File: src/rtl/dm_bus_pkg.sv
//------------------------------------------------------------------------------
// dm_bus_pkg
//   Shared definitions for the data-side AXI4 bus master (dm_bus_master) and
//   its bus interface (dm_bus_master_if).
//
//   Contents:
//     dm_state_e  - bus master FSM state encoding
//     RESP_OKAY   - AXI OKAY response code
//     BURST_INCR  - AXI INCR burst type
//     SIZE_WORD   - AXI transfer size for a 32-bit beat
//     LEN_SINGLE  - AXI burst length field for a single beat
//     is_read()   - decodes the pipeline byte-enable vector into read/write
//------------------------------------------------------------------------------
package dm_bus_pkg;

   typedef enum logic [2:0] {
      ST_IDLE    = 3'd0,
      ST_RD_ADDR = 3'd1,
      ST_RD_DATA = 3'd2,
      ST_WR_REQ  = 3'd3,
      ST_WR_RESP = 3'd4,
      ST_DONE    = 3'd5
   } dm_state_e;

   localparam logic [1:0] RESP_OKAY  = 2'b00;
   localparam logic [1:0] BURST_INCR = 2'b01;
   localparam logic [2:0] SIZE_WORD  = 3'b010;
   localparam logic [3:0] LEN_SINGLE = 4'd0;

   // An all-zero byte-enable vector from the MEM stage denotes a load.
   function automatic logic is_read(input logic [3:0] web);
      return (web == 4'b0000);
   endfunction

endpackage : dm_bus_pkg

File: src/rtl/dm_bus_master_if.sv
//------------------------------------------------------------------------------
// dm_bus_master_if
//   Single-beat AXI4 bus between the data-side master and the interconnect.
//
//   Parameter:
//     ID_W - AXI ID width
//
//   Signals (direction seen from the master modport):
//     AW channel : AWID, AWADDR, AWLEN, AWSIZE, AWBURST, AWVALID out; AWREADY in
//     W  channel : WDATA, WSTRB, WLAST, WVALID out; WREADY in
//     B  channel : BID, BRESP, BVALID in; BREADY out
//     AR channel : ARID, ARADDR, ARLEN, ARSIZE, ARBURST, ARVALID out; ARREADY in
//     R  channel : RID, RDATA, RRESP, RLAST, RVALID in; RREADY out
//
//   Modports: master (bus master side), slave (interconnect side).
//------------------------------------------------------------------------------
interface dm_bus_master_if #(
   parameter int ID_W = 4
);

   // Write address channel
   logic [ID_W-1:0] AWID;
   logic [31:0]     AWADDR;
   logic [3:0]      AWLEN;
   logic [2:0]      AWSIZE;
   logic [1:0]      AWBURST;
   logic            AWVALID;
   logic            AWREADY;

   // Write data channel
   logic [31:0]     WDATA;
   logic [3:0]      WSTRB;
   logic            WLAST;
   logic            WVALID;
   logic            WREADY;

   // Write response channel
   logic [ID_W-1:0] BID;
   logic [1:0]      BRESP;
   logic            BVALID;
   logic            BREADY;

   // Read address channel
   logic [ID_W-1:0] ARID;
   logic [31:0]     ARADDR;
   logic [3:0]      ARLEN;
   logic [2:0]      ARSIZE;
   logic [1:0]      ARBURST;
   logic            ARVALID;
   logic            ARREADY;

   // Read data channel
   logic [ID_W-1:0] RID;
   logic [31:0]     RDATA;
   logic [1:0]      RRESP;
   logic            RLAST;
   logic            RVALID;
   logic            RREADY;

   modport master (
      output AWID, AWADDR, AWLEN, AWSIZE, AWBURST, AWVALID,
      input  AWREADY,
      output WDATA, WSTRB, WLAST, WVALID,
      input  WREADY,
      input  BID, BRESP, BVALID,
      output BREADY,
      output ARID, ARADDR, ARLEN, ARSIZE, ARBURST, ARVALID,
      input  ARREADY,
      input  RID, RDATA, RRESP, RLAST, RVALID,
      output RREADY
   );

   modport slave (
      input  AWID, AWADDR, AWLEN, AWSIZE, AWBURST, AWVALID,
      output AWREADY,
      input  WDATA, WSTRB, WLAST, WVALID,
      output WREADY,
      output BID, BRESP, BVALID,
      input  BREADY,
      input  ARID, ARADDR, ARLEN, ARSIZE, ARBURST, ARVALID,
      output ARREADY,
      output RID, RDATA, RRESP, RLAST, RVALID,
      input  RREADY
   );

endinterface : dm_bus_master_if

File: src/rtl/dm_bus_master.sv
//------------------------------------------------------------------------------
// dm_bus_master
//   Converts MEM-stage data-memory requests into single-beat AXI4 read/write
//   transactions and raises DM_stall to freeze the pipeline until the bus
//   access completes. Only one transaction is ever outstanding.
//
//   Parameters:
//     ID_W      - AXI ID width
//     MASTER_ID - constant driven on AWID/ARID
//
//   Ports:
//     clk       in   clock, rising edge
//     rst       in   synchronous active-high reset
//     DM_req    in   access request, held until DM_stall is low
//     DM_web    in   [3:0] byte write strobes, all-zero = read
//     DM_addr   in   [31:0] byte address
//     DM_wdata  in   [31:0] store data
//     DM_rdata  out  [31:0] load data, valid in the cycle DM_stall falls
//     DM_stall  out  pipeline freeze request
//     bus_err   out  sticky bus error flag
//     axi       dm_bus_master_if.master  AXI4 bus
//
//   Optional feature (macro DM_RESP_CHECK_EN):
//     defined   - a non-OKAY RRESP/BRESP sets bus_err (sticky until rst) and
//                 an erroring read returns DM_rdata = 0.
//     undefined - responses are ignored, bus_err = 0, DM_rdata takes RDATA.
//------------------------------------------------------------------------------
module dm_bus_master
   import dm_bus_pkg::*;
#(
   parameter int              ID_W      = 4,
   parameter logic [ID_W-1:0] MASTER_ID = ID_W'(1)
) (
   input  logic                    clk,
   input  logic                    rst,
   input  logic                    DM_req,
   input  logic [3:0]              DM_web,
   input  logic [31:0]             DM_addr,
   input  logic [31:0]             DM_wdata,
   output logic [31:0]             DM_rdata,
   output logic                    DM_stall,
   output logic                    bus_err,
   dm_bus_master_if.master         axi
);

   // State constants taken from the shared encoding.
   localparam logic [2:0] IDLE    = ST_IDLE;
   localparam logic [2:0] RD_ADDR = ST_RD_ADDR;
   localparam logic [2:0] RD_DATA = ST_RD_DATA;
   localparam logic [2:0] WR_REQ  = ST_WR_REQ;
   localparam logic [2:0] WR_RESP = ST_WR_RESP;
   localparam logic [2:0] DONE    = ST_DONE;

   logic [2:0]  state_reg;
   logic [2:0]  state_next;

   // Request captured in IDLE; drives the bus for the whole transaction so
   // address/data stay stable regardless of what the pipeline does.
   logic [31:0] addr_reg;
   logic [3:0]  web_reg;
   logic [31:0] wdata_reg;

   // Per-channel completion flags for the write address and write data.
   logic        aw_done_reg;
   logic        w_done_reg;

   logic [31:0] rdata_reg;

   logic        accept;
   logic        aw_fire;
   logic        w_fire;
   logic        r_fire;
   logic        b_fire;

   // Identification/last fields are not needed with a single outstanding beat.
   logic        unused_bits;
   assign unused_bits = ^{axi.BID, axi.RID, axi.RLAST, axi.RRESP, axi.BRESP};

   //---------------------------------------------------------------------------
   // Handshake decode. VALIDs are functions of registered state only, so none
   // of them depends combinationally on a READY.
   //---------------------------------------------------------------------------
   assign accept  = (state_reg == IDLE) && DM_req;
   assign aw_fire = axi.AWVALID && axi.AWREADY;
   assign w_fire  = axi.WVALID  && axi.WREADY;
   assign r_fire  = axi.RVALID  && axi.RREADY;
   assign b_fire  = axi.BVALID  && axi.BREADY;

   //---------------------------------------------------------------------------
   // Next-state logic
   //---------------------------------------------------------------------------
   always_comb begin
      state_next = state_reg;
      case (state_reg)
         IDLE: begin
            if (DM_req) begin
               state_next = is_read(DM_web) ? RD_ADDR : WR_REQ;
            end
         end
         RD_ADDR: begin
            if (axi.ARREADY) begin
               state_next = RD_DATA;
            end
         end
         RD_DATA: begin
            if (axi.RVALID) begin
               state_next = DONE;
            end
         end
         WR_REQ: begin
            // Address and data may complete in either order or together.
            if ((aw_done_reg || aw_fire) && (w_done_reg || w_fire)) begin
               state_next = WR_RESP;
            end
         end
         WR_RESP: begin
            if (axi.BVALID) begin
               state_next = DONE;
            end
         end
         DONE: begin
            // DM_req is still the completed instruction here; never reissue.
            state_next = IDLE;
         end
         default: begin
            state_next = IDLE;
         end
      endcase
   end

   //---------------------------------------------------------------------------
   // Registers
   //---------------------------------------------------------------------------
   always_ff @(posedge clk) begin
      if (rst) begin
         state_reg   <= IDLE;
         addr_reg    <= 32'h0;
         web_reg     <= 4'h0;
         wdata_reg   <= 32'h0;
         aw_done_reg <= 1'b0;
         w_done_reg  <= 1'b0;
         rdata_reg   <= 32'h0;
      end else begin
         state_reg <= state_next;

         if (accept) begin
            addr_reg    <= DM_addr;
            web_reg     <= DM_web;
            wdata_reg   <= DM_wdata;
            aw_done_reg <= 1'b0;
            w_done_reg  <= 1'b0;
         end else begin
            if (aw_fire) begin
               aw_done_reg <= 1'b1;
            end
            if (w_fire) begin
               w_done_reg <= 1'b1;
            end
         end

         if (r_fire) begin
`ifdef DM_RESP_CHECK_EN
            rdata_reg <= (axi.RRESP == RESP_OKAY) ? axi.RDATA : 32'h0;
`else
            rdata_reg <= axi.RDATA;
`endif
         end
      end
   end

`ifdef DM_RESP_CHECK_EN
   // Sticky error: any non-OKAY response seen since the last reset.
   logic bus_err_reg;

   always_ff @(posedge clk) begin
      if (rst) begin
         bus_err_reg <= 1'b0;
      end else if ((r_fire && (axi.RRESP != RESP_OKAY)) ||
                   (b_fire && (axi.BRESP != RESP_OKAY))) begin
         bus_err_reg <= 1'b1;
      end
   end

   assign bus_err = bus_err_reg;
`else
   assign bus_err = 1'b0;
`endif

   //---------------------------------------------------------------------------
   // Pipeline side
   //---------------------------------------------------------------------------
   // Stall starts combinationally in the request cycle so the pipeline freezes
   // before the MEM-stage instruction can advance; it drops only in DONE.
   assign DM_stall = accept || ((state_reg != IDLE) && (state_reg != DONE));
   assign DM_rdata = rdata_reg;

   //---------------------------------------------------------------------------
   // AXI outputs
   //---------------------------------------------------------------------------
   assign axi.AWID    = MASTER_ID;
   assign axi.AWADDR  = addr_reg;
   assign axi.AWLEN   = LEN_SINGLE;
   assign axi.AWSIZE  = SIZE_WORD;
   assign axi.AWBURST = BURST_INCR;
   assign axi.AWVALID = (state_reg == WR_REQ) && !aw_done_reg;

   assign axi.WDATA   = wdata_reg;
   assign axi.WSTRB   = web_reg;
   assign axi.WLAST   = 1'b1;
   assign axi.WVALID  = (state_reg == WR_REQ) && !w_done_reg;

   assign axi.BREADY  = (state_reg == WR_RESP);

   assign axi.ARID    = MASTER_ID;
   assign axi.ARADDR  = addr_reg;
   assign axi.ARLEN   = LEN_SINGLE;
   assign axi.ARSIZE  = SIZE_WORD;
   assign axi.ARBURST = BURST_INCR;
   assign axi.ARVALID = (state_reg == RD_ADDR);

   assign axi.RREADY  = (state_reg == RD_DATA);

endmodule : dm_bus_master
File: src/flat_wrapper.sv
// flat-port wrapper written by rule: the top's interface ports become plain ports
module dm_bus_master_flat import dm_bus_pkg::*;
#(
   parameter int              ID_W      = 4,
   parameter logic [ID_W-1:0] MASTER_ID = ID_W'(1)
)
  (clk, rst, DM_req, DM_web, DM_addr, DM_wdata, DM_rdata, DM_stall, bus_err, axi_AWID, axi_AWADDR, axi_AWLEN, axi_AWSIZE, axi_AWBURST, axi_AWVALID, axi_AWREADY, axi_WDATA, axi_WSTRB, axi_WLAST, axi_WVALID, axi_WREADY, axi_BID, axi_BRESP, axi_BVALID, axi_BREADY, axi_ARID, axi_ARADDR, axi_ARLEN, axi_ARSIZE, axi_ARBURST, axi_ARVALID, axi_ARREADY, axi_RID, axi_RDATA, axi_RRESP, axi_RLAST, axi_RVALID, axi_RREADY);
  dm_bus_master_if #(.ID_W(ID_W)) axi_i ();
  input  logic clk;
  input  logic rst;
  input  logic DM_req;
  input  logic [3:0] DM_web;
  input  logic [31:0] DM_addr;
  input  logic [31:0] DM_wdata;
  output logic [31:0] DM_rdata;
  output logic DM_stall;
  output logic bus_err;
  output wire logic [$bits(axi_i.AWID)-1:0] axi_AWID;
  output wire logic [$bits(axi_i.AWADDR)-1:0] axi_AWADDR;
  output wire logic [$bits(axi_i.AWLEN)-1:0] axi_AWLEN;
  output wire logic [$bits(axi_i.AWSIZE)-1:0] axi_AWSIZE;
  output wire logic [$bits(axi_i.AWBURST)-1:0] axi_AWBURST;
  output wire logic [$bits(axi_i.AWVALID)-1:0] axi_AWVALID;
  input wire logic [$bits(axi_i.AWREADY)-1:0] axi_AWREADY;
  output wire logic [$bits(axi_i.WDATA)-1:0] axi_WDATA;
  output wire logic [$bits(axi_i.WSTRB)-1:0] axi_WSTRB;
  output wire logic [$bits(axi_i.WLAST)-1:0] axi_WLAST;
  output wire logic [$bits(axi_i.WVALID)-1:0] axi_WVALID;
  input wire logic [$bits(axi_i.WREADY)-1:0] axi_WREADY;
  input wire logic [$bits(axi_i.BID)-1:0] axi_BID;
  input wire logic [$bits(axi_i.BRESP)-1:0] axi_BRESP;
  input wire logic [$bits(axi_i.BVALID)-1:0] axi_BVALID;
  output wire logic [$bits(axi_i.BREADY)-1:0] axi_BREADY;
  output wire logic [$bits(axi_i.ARID)-1:0] axi_ARID;
  output wire logic [$bits(axi_i.ARADDR)-1:0] axi_ARADDR;
  output wire logic [$bits(axi_i.ARLEN)-1:0] axi_ARLEN;
  output wire logic [$bits(axi_i.ARSIZE)-1:0] axi_ARSIZE;
  output wire logic [$bits(axi_i.ARBURST)-1:0] axi_ARBURST;
  output wire logic [$bits(axi_i.ARVALID)-1:0] axi_ARVALID;
  input wire logic [$bits(axi_i.ARREADY)-1:0] axi_ARREADY;
  input wire logic [$bits(axi_i.RID)-1:0] axi_RID;
  input wire logic [$bits(axi_i.RDATA)-1:0] axi_RDATA;
  input wire logic [$bits(axi_i.RRESP)-1:0] axi_RRESP;
  input wire logic [$bits(axi_i.RLAST)-1:0] axi_RLAST;
  input wire logic [$bits(axi_i.RVALID)-1:0] axi_RVALID;
  output wire logic [$bits(axi_i.RREADY)-1:0] axi_RREADY;
  assign axi_AWID = axi_i.AWID;
  assign axi_AWADDR = axi_i.AWADDR;
  assign axi_AWLEN = axi_i.AWLEN;
  assign axi_AWSIZE = axi_i.AWSIZE;
  assign axi_AWBURST = axi_i.AWBURST;
  assign axi_AWVALID = axi_i.AWVALID;
  assign axi_i.AWREADY = axi_AWREADY;
  assign axi_WDATA = axi_i.WDATA;
  assign axi_WSTRB = axi_i.WSTRB;
  assign axi_WLAST = axi_i.WLAST;
  assign axi_WVALID = axi_i.WVALID;
  assign axi_i.WREADY = axi_WREADY;
  assign axi_i.BID = axi_BID;
  assign axi_i.BRESP = axi_BRESP;
  assign axi_i.BVALID = axi_BVALID;
  assign axi_BREADY = axi_i.BREADY;
  assign axi_ARID = axi_i.ARID;
  assign axi_ARADDR = axi_i.ARADDR;
  assign axi_ARLEN = axi_i.ARLEN;
  assign axi_ARSIZE = axi_i.ARSIZE;
  assign axi_ARBURST = axi_i.ARBURST;
  assign axi_ARVALID = axi_i.ARVALID;
  assign axi_i.ARREADY = axi_ARREADY;
  assign axi_i.RID = axi_RID;
  assign axi_i.RDATA = axi_RDATA;
  assign axi_i.RRESP = axi_RRESP;
  assign axi_i.RLAST = axi_RLAST;
  assign axi_i.RVALID = axi_RVALID;
  assign axi_RREADY = axi_i.RREADY;
  dm_bus_master #(.ID_W(ID_W), .MASTER_ID(MASTER_ID)) u_core (.clk(clk), .rst(rst), .DM_req(DM_req), .DM_web(DM_web), .DM_addr(DM_addr), .DM_wdata(DM_wdata), .DM_rdata(DM_rdata), .DM_stall(DM_stall), .bus_err(bus_err), .axi(axi_i));
endmodule
File: config.mk
export PLATFORM = ihp-sg13g2
export DESIGN_NAME = dm_bus_master_flat
export DESIGN_NICKNAME = d
export VERILOG_FILES = /design/src/rtl/dm_bus_pkg.sv /design/src/rtl/dm_bus_master_if.sv /design/src/rtl/dm_bus_master.sv /design/src/flat_wrapper.sv
export SDC_FILE = /design/constraint.sdc
export NUM_CORES = 1
export LEC_CHECK = 0
export CAP_MARGIN = 20
export CORE_MARGIN = 20
export CORE_UTILIZATION = 50
export DETAILED_ROUTE_END_ITERATION = 10
export DONT_BUFFER_PORTS = 1
export GPL_TIMING_DRIVEN = 0
export PLACE_DENSITY = 0.68
export SETUP_SLACK_MARGIN = 0.02
export SYNTH_ARGS = -nofsm -noshare
export SYNTH_HDL_FRONTEND = slang
export SYNTH_SLANG_ARGS = --single-unit
File: constraint.sdc
create_clock -name clk -period 2.34 [get_ports clk]
set_clock_uncertainty 0.05 [all_clocks]
set_input_delay 0 -clock clk [delete_from_list [all_inputs] [get_ports clk]]
set_output_delay 0 -clock clk [all_outputs]
set_load 0.02 [all_outputs]
File: ihp-sg13g2_excerpts/config.mk
# Excerpt of ihp-sg13g2/config.mk
# The design's config.mk overrides what is set with ?=.
export DONT_USE_CELLS += \
sg13g2_lgcp_1 \
sg13g2_sighold \
sg13g2_slgcp_1 \
sg13g2_dfrbp_2
export MIN_ROUTING_LAYER    ?= Metal2
export MAX_ROUTING_LAYER    ?= Metal5
File: ihp-sg13g2_excerpts/tech.lef
# Excerpt of ihp-sg13g2/lef/sg13g2_tech.lef
LAYER Metal1
  TYPE ROUTING ;
  DIRECTION HORIZONTAL ;
  PITCH 0.42 ;
  WIDTH 0.16 ;
END Metal1
LAYER Metal2
  TYPE ROUTING ;
  DIRECTION VERTICAL ;
  PITCH 0.48 ;
  WIDTH 0.20 ;
END Metal2
LAYER Metal3
  TYPE ROUTING ;
  DIRECTION HORIZONTAL ;
  PITCH 0.42 ;
  WIDTH 0.20 ;
END Metal3
LAYER Metal4
  TYPE ROUTING ;
  DIRECTION VERTICAL ;
  PITCH 0.48 ;
  WIDTH 0.20 ;
END Metal4
LAYER Metal5
  TYPE ROUTING ;
  DIRECTION HORIZONTAL ;
  PITCH 0.42 ;
  WIDTH 0.20 ;
END Metal5
# Excerpt of ihp-sg13g2/lef/sg13g2_stdcell.lef
SITE CoreSite
  CLASS CORE ;
  SIZE 0.48 BY 3.78 ;
END CoreSite
File: ihp-sg13g2_excerpts/setRC.tcl
# Excerpt of ihp-sg13g2/setRC.tcl
# Resistance in kohm and capacitance in pF, per um of wire. Final timing uses extracted values instead.
set_layer_rc -layer Metal2 -resistance 2.53519E-03 -capacitance 1.69121E-04
set_layer_rc -layer Metal3 -resistance 1.54329E-03 -capacitance 1.82832E-04
set_layer_rc -layer Metal4 -resistance 6.31424E-04 -capacitance 1.66454E-04
set_layer_rc -layer Metal5 -resistance 6.84051E-04 -capacitance 8.57431E-05
set_wire_rc -signal -resistance 2.07259E-03 -capacitance 1.73072E-04
set_wire_rc -clock -resistance 2.48603E-03 -capacitance 1.44812E-04
File: ihp-sg13g2_excerpts/cells.lib
/* An excerpt, not the whole library; the values are those that the flow read. It holds, for a
   selection of cell families, the type with the most instances after synthesis (run 1). Some cells
   of the worst setup path after synthesis (run 1) are included. Some of that path's arcs have their
   delay table, in full. Other cells, attributes and tables are omitted. */
/* ihp-sg13g2/lib/sg13g2_stdcell_typ_1p20V_25C.lib */
library (sg13g2_stdcell_typ_1p20V_25C) {
  delay_model : table_lookup;
  capacitive_load_unit (1,pf);
  leakage_power_unit : "1pW";
  time_unit : "1ns";
  voltage_unit : "1V";
  nom_temperature : 25;
  nom_voltage : 1.2;
  operating_conditions (sg13g2_stdcell_typ_1p20V_25C) {
    process : 1;
    temperature : 25;
    voltage : 1.2;
  }
  lu_table_template (TIMING_DELAY_7x7ds1) {
    variable_1 : input_net_transition;
    variable_2 : total_output_net_capacitance;
  }
  cell (sg13g2_a21oi_1) {
    area : 9.072;
    cell_leakage_power : 114.477;
    pin (Y) {
      direction : "output";
      function : "!((A1*A2)+B1)";
      max_capacitance : 0.3;
    }
    pin (A1) {
      direction : "input";
      capacitance : 0.00301392;
      rise_capacitance : 0.00298592;
      fall_capacitance : 0.00304192;
    }
    pin (A2) {
      direction : "input";
      capacitance : 0.00304949;
      rise_capacitance : 0.00309582;
      fall_capacitance : 0.00300316;
    }
    pin (B1) {
      direction : "input";
      capacitance : 0.00287829;
      rise_capacitance : 0.0029488;
      fall_capacitance : 0.00280779;
    }
  }
  cell (sg13g2_buf_1) {
    area : 7.2576;
    cell_leakage_power : 110.317;
    pin (X) {
      direction : "output";
      function : "A";
      max_capacitance : 0.3;
    }
    pin (A) {
      direction : "input";
      capacitance : 0.00226339;
      rise_capacitance : 0.00229273;
      fall_capacitance : 0.00223405;
    }
  }
  cell (sg13g2_dfrbpq_1) {
    area : 48.9888;
    cell_leakage_power : 510.516;
    pin (Q) {
      direction : "output";
      function : "IQ";
      max_capacitance : 0.3;
    }
    pin (CLK) {
      direction : "input";
      capacitance : 0.00276968;
      rise_capacitance : 0.00296935;
      fall_capacitance : 0.00253673;
    }
    pin (D) {
      direction : "input";
      capacitance : 0.00141962;
      rise_capacitance : 0.00140953;
      fall_capacitance : 0.00142972;
    }
    pin (RESET_B) {
      direction : "input";
      capacitance : 0.00508666;
      rise_capacitance : 0.00509659;
      fall_capacitance : 0.00507838;
    }
    ff (IQ,IQN) {
      clear : "RESET_B'";
      clocked_on : "CLK";
      next_state : "D";
    }
  }
  cell (sg13g2_mux2_1) {
    area : 18.144;
    pin (X) {
      direction : "output";
      function : "(!S*A0)+(S*A1)";
      max_capacitance : 0.3;
      timing () {
        related_pin : "A0";
        timing_sense : positive_unate;
        timing_type : combinational;
        cell_fall (TIMING_DELAY_7x7ds1) {
          index_1 ("0.0186, 0.0966, 0.174, 0.3294, 0.6408, 1.263, 2.5074");
          index_2 ("0.001, 0.0234, 0.039, 0.0648, 0.108, 0.18, 0.3");
          values ( \
            "0.0971854, 0.171616, 0.209093, 0.267538, 0.363944, 0.523848, 0.790087", \
            "0.128783, 0.204304, 0.241968, 0.300432, 0.396833, 0.557041, 0.823281", \
            "0.152721, 0.23051, 0.268471, 0.327405, 0.423886, 0.583899, 0.850116", \
            "0.188436, 0.271403, 0.310242, 0.369712, 0.466601, 0.626813, 0.893201", \
            "0.238917, 0.332161, 0.371955, 0.432103, 0.529344, 0.689808, 0.956511", \
            "0.307178, 0.415934, 0.45792, 0.520382, 0.617178, 0.778138, 1.04525", \
            "0.401057, 0.532151, 0.580746, 0.646987, 0.747363, 0.908586, 1.17439" \
          );
        }
      }
    }
    pin (A0) {
      direction : "input";
      capacitance : 0.00278055;
      rise_capacitance : 0.00282301;
      fall_capacitance : 0.00273808;
    }
    pin (A1) {
      direction : "input";
      capacitance : 0.00288461;
      rise_capacitance : 0.0029269;
      fall_capacitance : 0.00284232;
    }
    pin (S) {
      direction : "input";
      capacitance : 0.00505031;
      rise_capacitance : 0.00509659;
      fall_capacitance : 0.00500403;
    }
  }
  cell (sg13g2_nand2_1) {
    area : 7.2576;
    cell_leakage_power : 81.2456;
    pin (Y) {
      direction : "output";
      function : "!(A*B)";
      max_capacitance : 0.3;
    }
    pin (A) {
      direction : "input";
      capacitance : 0.00288593;
      rise_capacitance : 0.00292764;
      fall_capacitance : 0.00284422;
    }
    pin (B) {
      direction : "input";
      capacitance : 0.00297812;
      rise_capacitance : 0.00309603;
      fall_capacitance : 0.0028602;
    }
  }
  cell (sg13g2_nor2b_1) {
    area : 9.072;
    pin (Y) {
      direction : "output";
      function : "!(A+!B_N)";
      max_capacitance : 0.3;
      timing () {
        related_pin : "B_N";
        timing_sense : positive_unate;
        timing_type : combinational;
        cell_fall (TIMING_DELAY_7x7ds1) {
          index_1 ("0.0186, 0.0966, 0.174, 0.3294, 0.6408, 1.263, 2.5074");
          index_2 ("0.001, 0.0234, 0.039, 0.0648, 0.108, 0.18, 0.3");
          values ( \
            "0.0589287, 0.112919, 0.147915, 0.205441, 0.3015, 0.46138, 0.72774", \
            "0.0923238, 0.147495, 0.182569, 0.240117, 0.336242, 0.49602, 0.762228", \
            "0.113054, 0.169206, 0.204346, 0.261917, 0.358008, 0.517771, 0.78403", \
            "0.141796, 0.200574, 0.23575, 0.293502, 0.38953, 0.549345, 0.81555", \
            "0.180153, 0.243676, 0.279303, 0.336598, 0.432651, 0.592597, 0.858562", \
            "0.227179, 0.300972, 0.337455, 0.394904, 0.490573, 0.650177, 0.915576", \
            "0.280666, 0.371576, 0.412031, 0.471462, 0.567971, 0.728887, 0.994759" \
          );
        }
      }
    }
    pin (A) {
      direction : "input";
      capacitance : 0.00292348;
      rise_capacitance : 0.00299738;
      fall_capacitance : 0.00284958;
    }
    pin (B_N) {
      direction : "input";
      capacitance : 0.00226593;
      rise_capacitance : 0.00229613;
      fall_capacitance : 0.00223574;
    }
  }
}
The excerpt's cells in the synthesized netlist (run 1)
cells by type
  library cell                   count  total area (um^2)
  nand2_1                        168    1,219.3
  dfrbpq_1                       105    5,143.8
  a21oi_1                        103    934.4
  buf_1                          75     544.3
  nor2b_1                        5      45.4
  mux2_1                         3      54.4
  types not in the excerpt (21)  88     1,135.8
  all cells                      547    9,077.4

Slew, load and delay along the worst setup path after synthesis (run 1)
No wires, ideal clock.

launch
  path kind = register to register
  launch clock arrival = 0.0000 ns

arcs
  library cell  arc       transitions   input transition (ns)  fanout  output load (pF)  arc delay (ns)  arrival at the output (ns)
  dfrbpq_1      CLK to Q  rise to fall  0.0000                 1       0.0168            0.1839          0.1839
  buf_16        A to X    fall to fall  0.0597                 10      0.0297            0.0878          0.2717
  nor2b_1       B_N to Y  fall to fall  0.0229                 1       0.0027            0.0650          0.3366
  mux2_1        A0 to X   fall to fall  0.0231                 1       0.0030            0.1055          0.4422
  a221oi_1      A2 to Y   fall to rise  0.0351                 3       0.0129            0.2313          0.6734
  mux2_1        S to X    rise to fall  0.2283                 1       0.0014            0.2052          0.8786

end of the path
  arrival time = 0.8786 ns
  data required time = 2.1683 ns
  path slack = 1.2896 ns

==> results of run 1 <==
==> worst max-delay path: stages (launching register included) <==
cell and delay, ns:
dfrbpq_1 0.21, buf_16 0.09, buf_1 0.15, nand2b_2 0.13
nor3_2 0.12, buf_8 0.11, buf_1 0.25, buf_8 0.15
buf_1 0.16, nand2b_1 0.12, a21oi_1 0.07, dlygate4sd3_1 0.39
==> cell type report <==
| class | count | area, um^2 |
|---|---|---|
| tie | 133 | 965 |
| clock inverter | 7 | 38.1 |
| timing repair buffer | 144 | 2020 |
| inverter | 3 | 16.3 |
| multi-input combinational | 340 | 2830 |
| sequential | 105 | 5140 |
| clock buffer | 17 | 392 |
| fill | 748 | 4790 |
| buffer | 97 | 1070 |
==> power by group <==
group	total [mW]	switching [mW]	internal, mW
clock network	0.963	0.437	0.525
registers	3.11	0.301	2.81
logic	1.24	0.632	0.607
total	5.32	1.37	3.95
==> placed cells by master (no fill, tap or decap) <==
master | synthesis | layout
a21o_1 | 1 | 1
a21oi_1 | 103 | 103
a221oi_1 | 1 | 1
and2_1 | 4 | 4
buf_1 | 75 | 111
buf_16 | 2 | 2
buf_2 | 1 | 1
buf_4 | 2 | 3
buf_8 | 17 | 33
dfrbpq_1 | 105 | 105
dlygate4sd3_1 | 0 | 108
inv_1 | 3 | 10
mux2_1 | 3 | 3
nand2_1 | 168 | 168
nand2_2 | 1 | 1
nand2b_1 | 32 | 32
nand2b_2 | 1 | 1
nor2_1 | 7 | 7
nor2_2 | 1 | 1
nor2b_1 | 5 | 5
nor3_1 | 5 | 5
nor3_2 | 1 | 1
nor4_1 | 3 | 3
o21ai_1 | 1 | 1
or2_1 | 1 | 1
or2_2 | 2 | 2
tiehi | 1 | 112
tielo | 1 | 21
==> metal layers <==
metal,track usage,part of all wire,vias up,routed length (um)
Metal1,-,-,2250,-
Metal2,0.275,0.54,1996,13000
Metal3,0.161,0.44,87,10400
Metal4,0.00206,0.023,0,547
Metal5,0,0,-,0
==> per-stage QoR <==
step	util	hold slack [ns]	area [um^2]	power, mW
CTS	0.723	0.000950	12500	5.33
detailed placement	0.596	0.0587	10300	4.25
finish	0.723	0.0123	12500	5.32
global route	0.723	0.0179	12500	5.54
global placement	0.581	0.0573	10000	4.16
floorplan	-	0.0558	10000	3.94
==> cell families (layout without fill, tap and decap cells) <==
logic type             after synthesis  after routing  share of synthesized area
other                                2            133                    0.00160
muxes                                3              3                    0.00600
and+or+nand+nor                    231            231                      0.199
AOI/OAI and AO/OA                  106            106                      0.107
DFF                                105            105                      0.567
buffers and inverters              100            268                      0.120
==> how the worst min path moves through the flow <==
stage	from	to	slack, ns	depth (start not counted)
2_1_floorplan	axi_RDATA[0]	u_core.DM_rdata[0]	0.06	2
3_3_place_gp	DM_wdata[16]	u_core.axi.WDATA[16]	0.06	2
3_5_place_dp	DM_wdata[26]	u_core.axi.WDATA[26]	0.06	2
4_1_cts	rst	u_core.DM_rdata[6]	0.001	4
5_1_grt	rst	u_core.DM_rdata[12]	0.02	4
6_report	rst	u_core.axi.WDATA[26]	0.01	4
==> flow_summary.yaml, run 1 <==
synth:
  netlist_area_um2: 9080
  ys.flop_type: "dfrbpq_1"
  synth.avg_cell_area_um2: 16.6
  yosysSeqAreaShare: 0.567
  synth.area.top_cells: "dfrbpq_1, nand2_1, a21oi_1, buf_1, buf_8"
  synth_top_area_cell: "dfrbpq_1"
  synth.most_common_cell: "nand2_1"
  synth_commonest_cells: "nand2_1, dfrbpq_1, a21oi_1"
  syn_inst: 547
  synth_top_area_share: 0.567
  ys_ff_latch: 105
  yosysWarnings: 1
  synthDistinctLibCells: 27
routing:
  vias: 4333
  drc: 0
  ant_nets: 0
  first_iter_violations: 180
  vias_per_cell: 5.12
  wl_mm: 24.0
  detail_route.wl_per_cell_um: 28.3
  drt-pass1-iter-count: 4
grt:
  grt.total_usage: 0.106
  grt_max_degree: 17
  antenna_found_initial: 0
  grt_pass1_vias: 4552
  overflow: 0
  grt_pass1_wl_mm: 36.0
finish:
  diodes: 0
  drive_gt1_frac: 0.0532
  instances_no_fill: 846
  nets: 962
  area_delta_synth_final_pct: 37.5
power:
  vdd_drop_max_mv: 6.10
  power.density_nw_per_um2: 426
  total_leakage_power_nw: 396
die:
  core_um2: 17300
  die_w_um: 175
  initial_utilization: 0.526
  rows: 34
  die_area_um2: 30500
  die_y_um: 175
  io_pins: 287
  n_tap_cell: 0
clocking:
  cts_buffers: 17
  hold_buffers: 108
  clock_sinks: 105
  cts_setup_buffers: 0
  tritoncts: "done"
  h-tree-depth: 4
  post_cts_resized: 0
  cts-root-buf: "buf_4"
  clk_path_buf_depth: 2
  clock_latency_ns: 0.34
  path_clk_slew_ns: 0.04
placed_design:
  dp_hpwl_mm: 18.3
  gp_congestion: 0.599
  dpl.cell_count: 714
  pre_cts_slack_ns: 0.609
  port-buffer-count: 0
run_status:
  violations: "fanout limit"
  status: "finished with violations"
flow_run:
  maxCapViolCount: 0
sta:
  drv_slew: 0
  fin_setup_tns_ns: 0
  rsz0062_at_grt: "no"
  slew_headroom: 0.846
  fin_crit_sh: 0.906
  finalCriticalPeriod_ns: 2.12
  setup_ws_ns: 0.219
  setup-violations-final: 0
  fmax_ghz: 0.471
  drv_fanout: 1
  hold_violations: 0
  worst_pin_slew_ns: 0.386
critical_path:
  r2r_setup_slack_ns: 0.22
  cp-start-kind: "flop"
  startpoint: "u_core.state_reg[1]"
  critPathKind: "reg -> reg"
  critPathMaxFanout: 8
  r2r-start: "u_core.state_reg[1]"
  end_kind: "flop"
  worst-endpoint-arrival_ns: 2.29
  endpoint: "u_core.DM_rdata[8]"
  rr_worst_depth: 11
  crit_required_ns: 2.51
  r2r-end: "u_core.DM_rdata[8]"
hold_path:
  worstHoldPathType: "in -> reg"
Note: power is estimated with default switching activity, not from simulation.
==> run 2: changes to the inputs <==
--- a/config.mk
+++ b/config.mk
@@ -5,12 +5,12 @@
 export SDC_FILE = /design/constraint.sdc
 export NUM_CORES = 1
 export LEC_CHECK = 0
-export CAP_MARGIN = 20
 export CORE_MARGIN = 20
 export CORE_UTILIZATION = 50
 export DETAILED_ROUTE_END_ITERATION = 10
 export DONT_BUFFER_PORTS = 1
 export GPL_TIMING_DRIVEN = 0
+export MAX_ROUTING_LAYER = Metal4
 export PLACE_DENSITY = 0.68
 export SETUP_SLACK_MARGIN = 0.02
 export SYNTH_ARGS = -nofsm -noshare
==> run 2 against run 1 <==
Total power is essentially flat; combinational power barely moved; maximum frequency up 0.57%; the flow still finishes with violations (fanout limit); utilization stayed put; critical path depth is the same; sequential cell count unchanged.
==> flow_summary.yaml, run 2 (synthesis results as in run 1) <==
run_status:
  status: "finished with violations"
  violations: "fanout limit"
finish:
  layout_commonest_cell: "nand2_1"
  postLayoutCellArea_um2: 12500
  drive_gt1_frac: 0.0532
  fillCellCount: 748
  nets: 962
  area_delta_synth_final_pct: 37.5
  multiInputGateArea_um2: 2830
  final_cell_mix: "nand2_1, tiehi, buf_1, dlygate4sd3_1, dfrbpq_1"
  diodes: 0
  finalCoreUtilization: 0.723
  regArea_um2: 5140
die:
  io_pins: 287
  n_tap_cell: 0
  die_y_um: 175
  core_um2: 17300
  die_area_um2: 30500
  initial_utilization: 0.526
  die_w_um: 175
  rows: 34
routing:
  drc: 0
  drt-pass1-iter-count: 4
  detail_route.wl_per_cell_um: 28.3
  first_iter_violations: 208
  vias_per_cell: 5.13
  vias: 4341
  wl_mm: 23.9
  ant_nets: 0
critical_path:
  worst-endpoint-arrival_ns: 2.28
  critPathTopFamily: "buffers and inverters"
  rr_worst_depth: 11
  startpoint: "u_core.state_reg[1]"
  crit_chain: "buf_16 -> buf_1 -> nand2b_2 -> nor3_2 -> buf_8 -> buf_1 -> buf_8 -> buf_1 -> nand2b_1 -> a21oi_1 -> dlygate4sd3_1"
  critPathKind: "reg -> reg"
  endpoint: "u_core.DM_rdata[8]"
  cp-start-kind: "flop"
  worst-path-stages: 11
  cp_slowest_stage_delay_ns: 0.39
  end_kind: "flop"
  path_common_cell: "buf_1"
  critPathMaxFanout: 8
  path_buf_inv: 7
  slowest_stage: "dlygate4sd3_1"
  r2r_setup_slack_ns: 0.23
  r2r-start: "u_core.state_reg[1]"
  r2r-end: "u_core.DM_rdata[8]"
  crit_required_ns: 2.51
clocking:
  clock_latency_ns: 0.33
  cts-root-buf: "buf_4"
  path_clk_slew_ns: 0.04
  tritoncts: "done"
  h-tree-depth: 4
  cts_buffers: 17
  hold_buffers: 108
  clk_path_buf_depth: 2
  clock_sinks: 105
  post_cts_resized: 0
  cts_setup_buffers: 0
sta:
  worst_pin_slew_ns: 0.387
  hold_violations: 0
  finalCriticalPeriod_ns: 2.11
  slew_headroom: 0.846
  drv_fanout: 1
  drv_slew: 0
  fin_crit_sh: 0.901
  setup-violations-final: 0
  fin_setup_tns_ns: 0
  rsz0062_at_grt: "no"
  setup_ws_ns: 0.231
  fmax_ghz: 0.474
hold_path:
  worstHoldPathType: "in -> reg"
grt:
  grt_max_degree: 17
  overflow: 0
  grt_pass1_wl_mm: 36.1
  antenna_found_initial: 0
  grt_pass1_vias: 4607
  grt.total_usage: 0.148
placed_design:
  gp_congestion: 0.752
  port-buffer-count: 0
  pre_cts_slack_ns: 0.609
  dpl_cell_area_um2: 10300
  dp_hpwl_mm: 18.3
power:
  vdd_drop_max_mv: 6.07
  total_leakage_power_nw: 396
  power_mw: 5.32
  power.density_nw_per_um2: 426
flow_run:
  maxCapViolCount: 0
## run 2: metrics by stage
step | hold WS [ns] | std cells
2_1_floorplan | 0.0558 | 678
4_1_cts | 0.000950 | 846
5_1_grt | 0.0184 | 846
3_3_place_gp | 0.0573 | 678
3_5_place_dp | 0.0587 | 714
6_report | 0.0140 | 846
## run 2: worst min path at each step
stage | from | endpoint | slack [ns] | cells past startpoint
3_3_place_gp | DM_wdata[16] | u_core.axi.WDATA[16] | 0.06 | 2
3_5_place_dp | DM_wdata[26] | u_core.axi.WDATA[26] | 0.06 | 2
2_1_floorplan | axi_RDATA[0] | u_core.DM_rdata[0] | 0.06 | 2
6_report | rst | u_core.axi.WDATA[26] | 0.01 | 4
5_1_grt | rst | u_core.DM_rdata[12] | 0.02 | 4
4_1_cts | rst | u_core.DM_rdata[6] | 0.001 | 4
## run 2: tightest hold or removal path: stages
cell and delay, ns:
buf_8 0.05, buf_1 0.15, buf_1 0.13, a21oi_1 0.03
## run 2: area by class of cell
class	count	area share
inverters	3	0.00131
flip-flops and latches	105	0.412
multi-input cells	340	0.227
repair buffers	144	0.162
clock buffers	17	0.0314
plain buffers	97	0.0860
clock inverters	7	0.00305
tie cells	133	0.0773
## run 2: layer usage
| metal | part of all wire | vias to the layer above | GRT usage | wire length, um |
|---|---|---|---|---|
| Metal1 | - | 2247 | - | - |
| Metal2 | 0.55 | 2016 | 0.275 | 13100 |
| Metal3 | 0.43 | 78 | 0.162 | 10400 |
| Metal4 | 0.018 | 0 | 0.00221 | 439 |
| Metal5 | 0 | - | - | 0 |
## run 2: report_power, final
part           switching, mW  internal, mW
Combinational          0.635         0.607
Clock                  0.437         0.525
Sequential             0.303          2.81
Total                   1.37          3.95
==> run 3: changes to the inputs <==
--- a/config.mk
+++ b/config.mk
@@ -12,6 +12,7 @@
 export GPL_TIMING_DRIVEN = 0
 export MAX_ROUTING_LAYER = Metal4
 export PLACE_DENSITY = 0.68
+export RECOVER_POWER = 100
 export SETUP_SLACK_MARGIN = 0.02
 export SYNTH_ARGS = -nofsm -noshare
 export SYNTH_HDL_FRONTEND = slang
==> run 3 against run 2 <==
Highest routed layer unchanged; combinational power decreased by 11%; the run still ends with fanout limit unresolved; sequential power is essentially flat; utilization shrank 1.4 points; cell count unchanged; worst setup slack improved by 0.0077 ns; non-clock buffer count is the same; total power down 2.8%; sequential cell count stayed put; critical path depth shrank 2; count of clock-buffer cells in the layout did not move; first-iteration DRC count shrank 13%.
==> flow_summary.yaml, run 3 (synthesis results as in run 1) <==
routing:
  metal2Wirelength_mm: 13.0
  metal4_length_um: 511
  vias_per_cell: 5.12
  ant_nets: 0
  detail_route.wl_per_cell_um: 28.3
  drc: 0
  wl_mm: 23.9
  first_iter_violations: 182
  wl_metal3_mm: 10.4
  vias: 4328
  drt-pass1-iter-count: 4
critical_path:
  crit_required_ns: 2.51
  critPathMaxFanout: 8
  end_kind: "flop"
  worst-endpoint-arrival_ns: 2.27
  critPathKind: "reg -> reg"
  cp-start-kind: "flop"
run_status:
  status: "finished with violations"
  violations: "fanout limit"
placed_design:
  port-buffer-count: 0
  dp_hpwl_mm: 18.3
  gp_congestion: 0.752
grt:
  grt.total_usage: 0.148
  antenna_found_initial: 0
  grt_pass1_wl_mm: 36.1
  grt_max_degree: 17
  grt_pass1_vias: 4607
  overflow: 0
sta:
  hold_violations: 0
  setup-violations-final: 0
  fin_crit_sh: 0.898
  rsz0062_at_grt: "no"
  fmax_ghz: 0.476
  worst_pin_slew_ns: 0.386
  finalCriticalPeriod_ns: 2.10
  slew_headroom: 0.846
  drv_slew: 0
  fin_setup_tns_ns: 0
  drv_fanout: 1
  hold_ws_ns: 0.0120
clocking:
  tritoncts: "done"
  h-tree-depth: 4
  clock_sinks: 105
  clock_latency_ns: 0.34
  cts-root-buf: "buf_4"
  path_clk_slew_ns: 0.04
  clk_path_buf_depth: 2
  post_cts_resized: 0
  cts_buffers: 17
die:
  die_area_um2: 30500
  io_pins: 287
  die_w_um: 175
  core_um2: 17300
  die_y_um: 175
  n_tap_cell: 0
  rows: 34
  initial_utilization: 0.526
finish:
  final_cell_mix: "nand2_1, buf_1, tiehi, dlygate4sd3_1, dfrbpq_1"
  diodes: 0
  nets: 962
  area_delta_synth_final_pct: 34.8
  drive_gt1_frac: 0.0319
  layout_commonest_cell: "nand2_1"
  finalCoreUtilization: 0.709
power:
  power.density_nw_per_um2: 423
  total_leakage_power_nw: 401
  power_mw: 5.17
  vdd_drop_max_mv: 5.00
hold_path:
  worstHoldPathType: "in -> reg"
flow_run:
  maxCapViolCount: 0
## run 3: changes by cell type in the layout (fill, tap and decap cells not counted), moves of 2 or more
cell | previous run | this run
buf_1 | 111 | 125
buf_8 | 33 | 20
buf_4 | 3 | 1
dlygate4sd3_1 | 108 | 110
## run 3: worst paths after layout
path,startpoint,end,slack (ns),cells past startpoint
worst max-delay path,u_core.state_reg[0],u_core.DM_rdata[8],0.24,9
worst min-delay path,rst,u_core.axi.WDATA[26],0.01,4
worst min register to register,u_core.aw_done_reg,u_core.aw_done_reg,0.26,2
worst max register to register,u_core.state_reg[0],u_core.DM_rdata[8],0.24,9
## run 3: repair_timing
item,in CTS,in global routing
hold buffers,108,0
setup buffers,0,0
endpoints found under the hold margin,105,0
## run 3: power by group
part	internal (mW)	switching [mW]	total, mW
clock	0.525	0.438	0.964
combinational	0.480	0.618	1.10
sequential	2.81	0.298	3.11
## run 3: per-stage QoR
| stage | worst slack, ns | cell area, um^2 | cells |
|---|---|---|---|
| 2_1_floorplan | 1.29 | 10000 | 678 |
| 3_3_place_gp | 1.23 | 10000 | 678 |
| 3_5_place_dp | 0.609 | 10300 | 714 |
| 4_1_cts | 0.264 | 12500 | 846 |
| 5_1_grt | 0.116 | 12200 | 846 |
| 6_report | 0.239 | 12200 | 846 |
## run 3: worst max-delay path, stage by stage, from the launching register on
cell and delay [ns]:
dfrbpq_1 0.17, dlygate4sd3_1 0.41, nor3_2 0.10, buf_1 0.14, buf_1 0.20, buf_1 0.16, buf_1 0.18, nand2b_1 0.12
a21oi_1 0.07, dlygate4sd3_1 0.39
## run 3: layer usage
metal | vias up | part of all wire | GRT usage
Metal1 | 2246 | - | -
Metal2 | 1997 | 0.54 | 0.275
Metal3 | 85 | 0.44 | 0.162
Metal4 | 0 | 0.021 | 0.00221
Metal5 | - | 0 | -
## run 3: final cells by class
class	instances	area, um^2
clock inverter	7	38.1
timing repair buffer	144	2020
clock buffer	17	392
buffer	97	833
tie	133	965
fill	771	5030
multi-input combinational	340	2830
inverter	3	16.3
sequential	105	5140
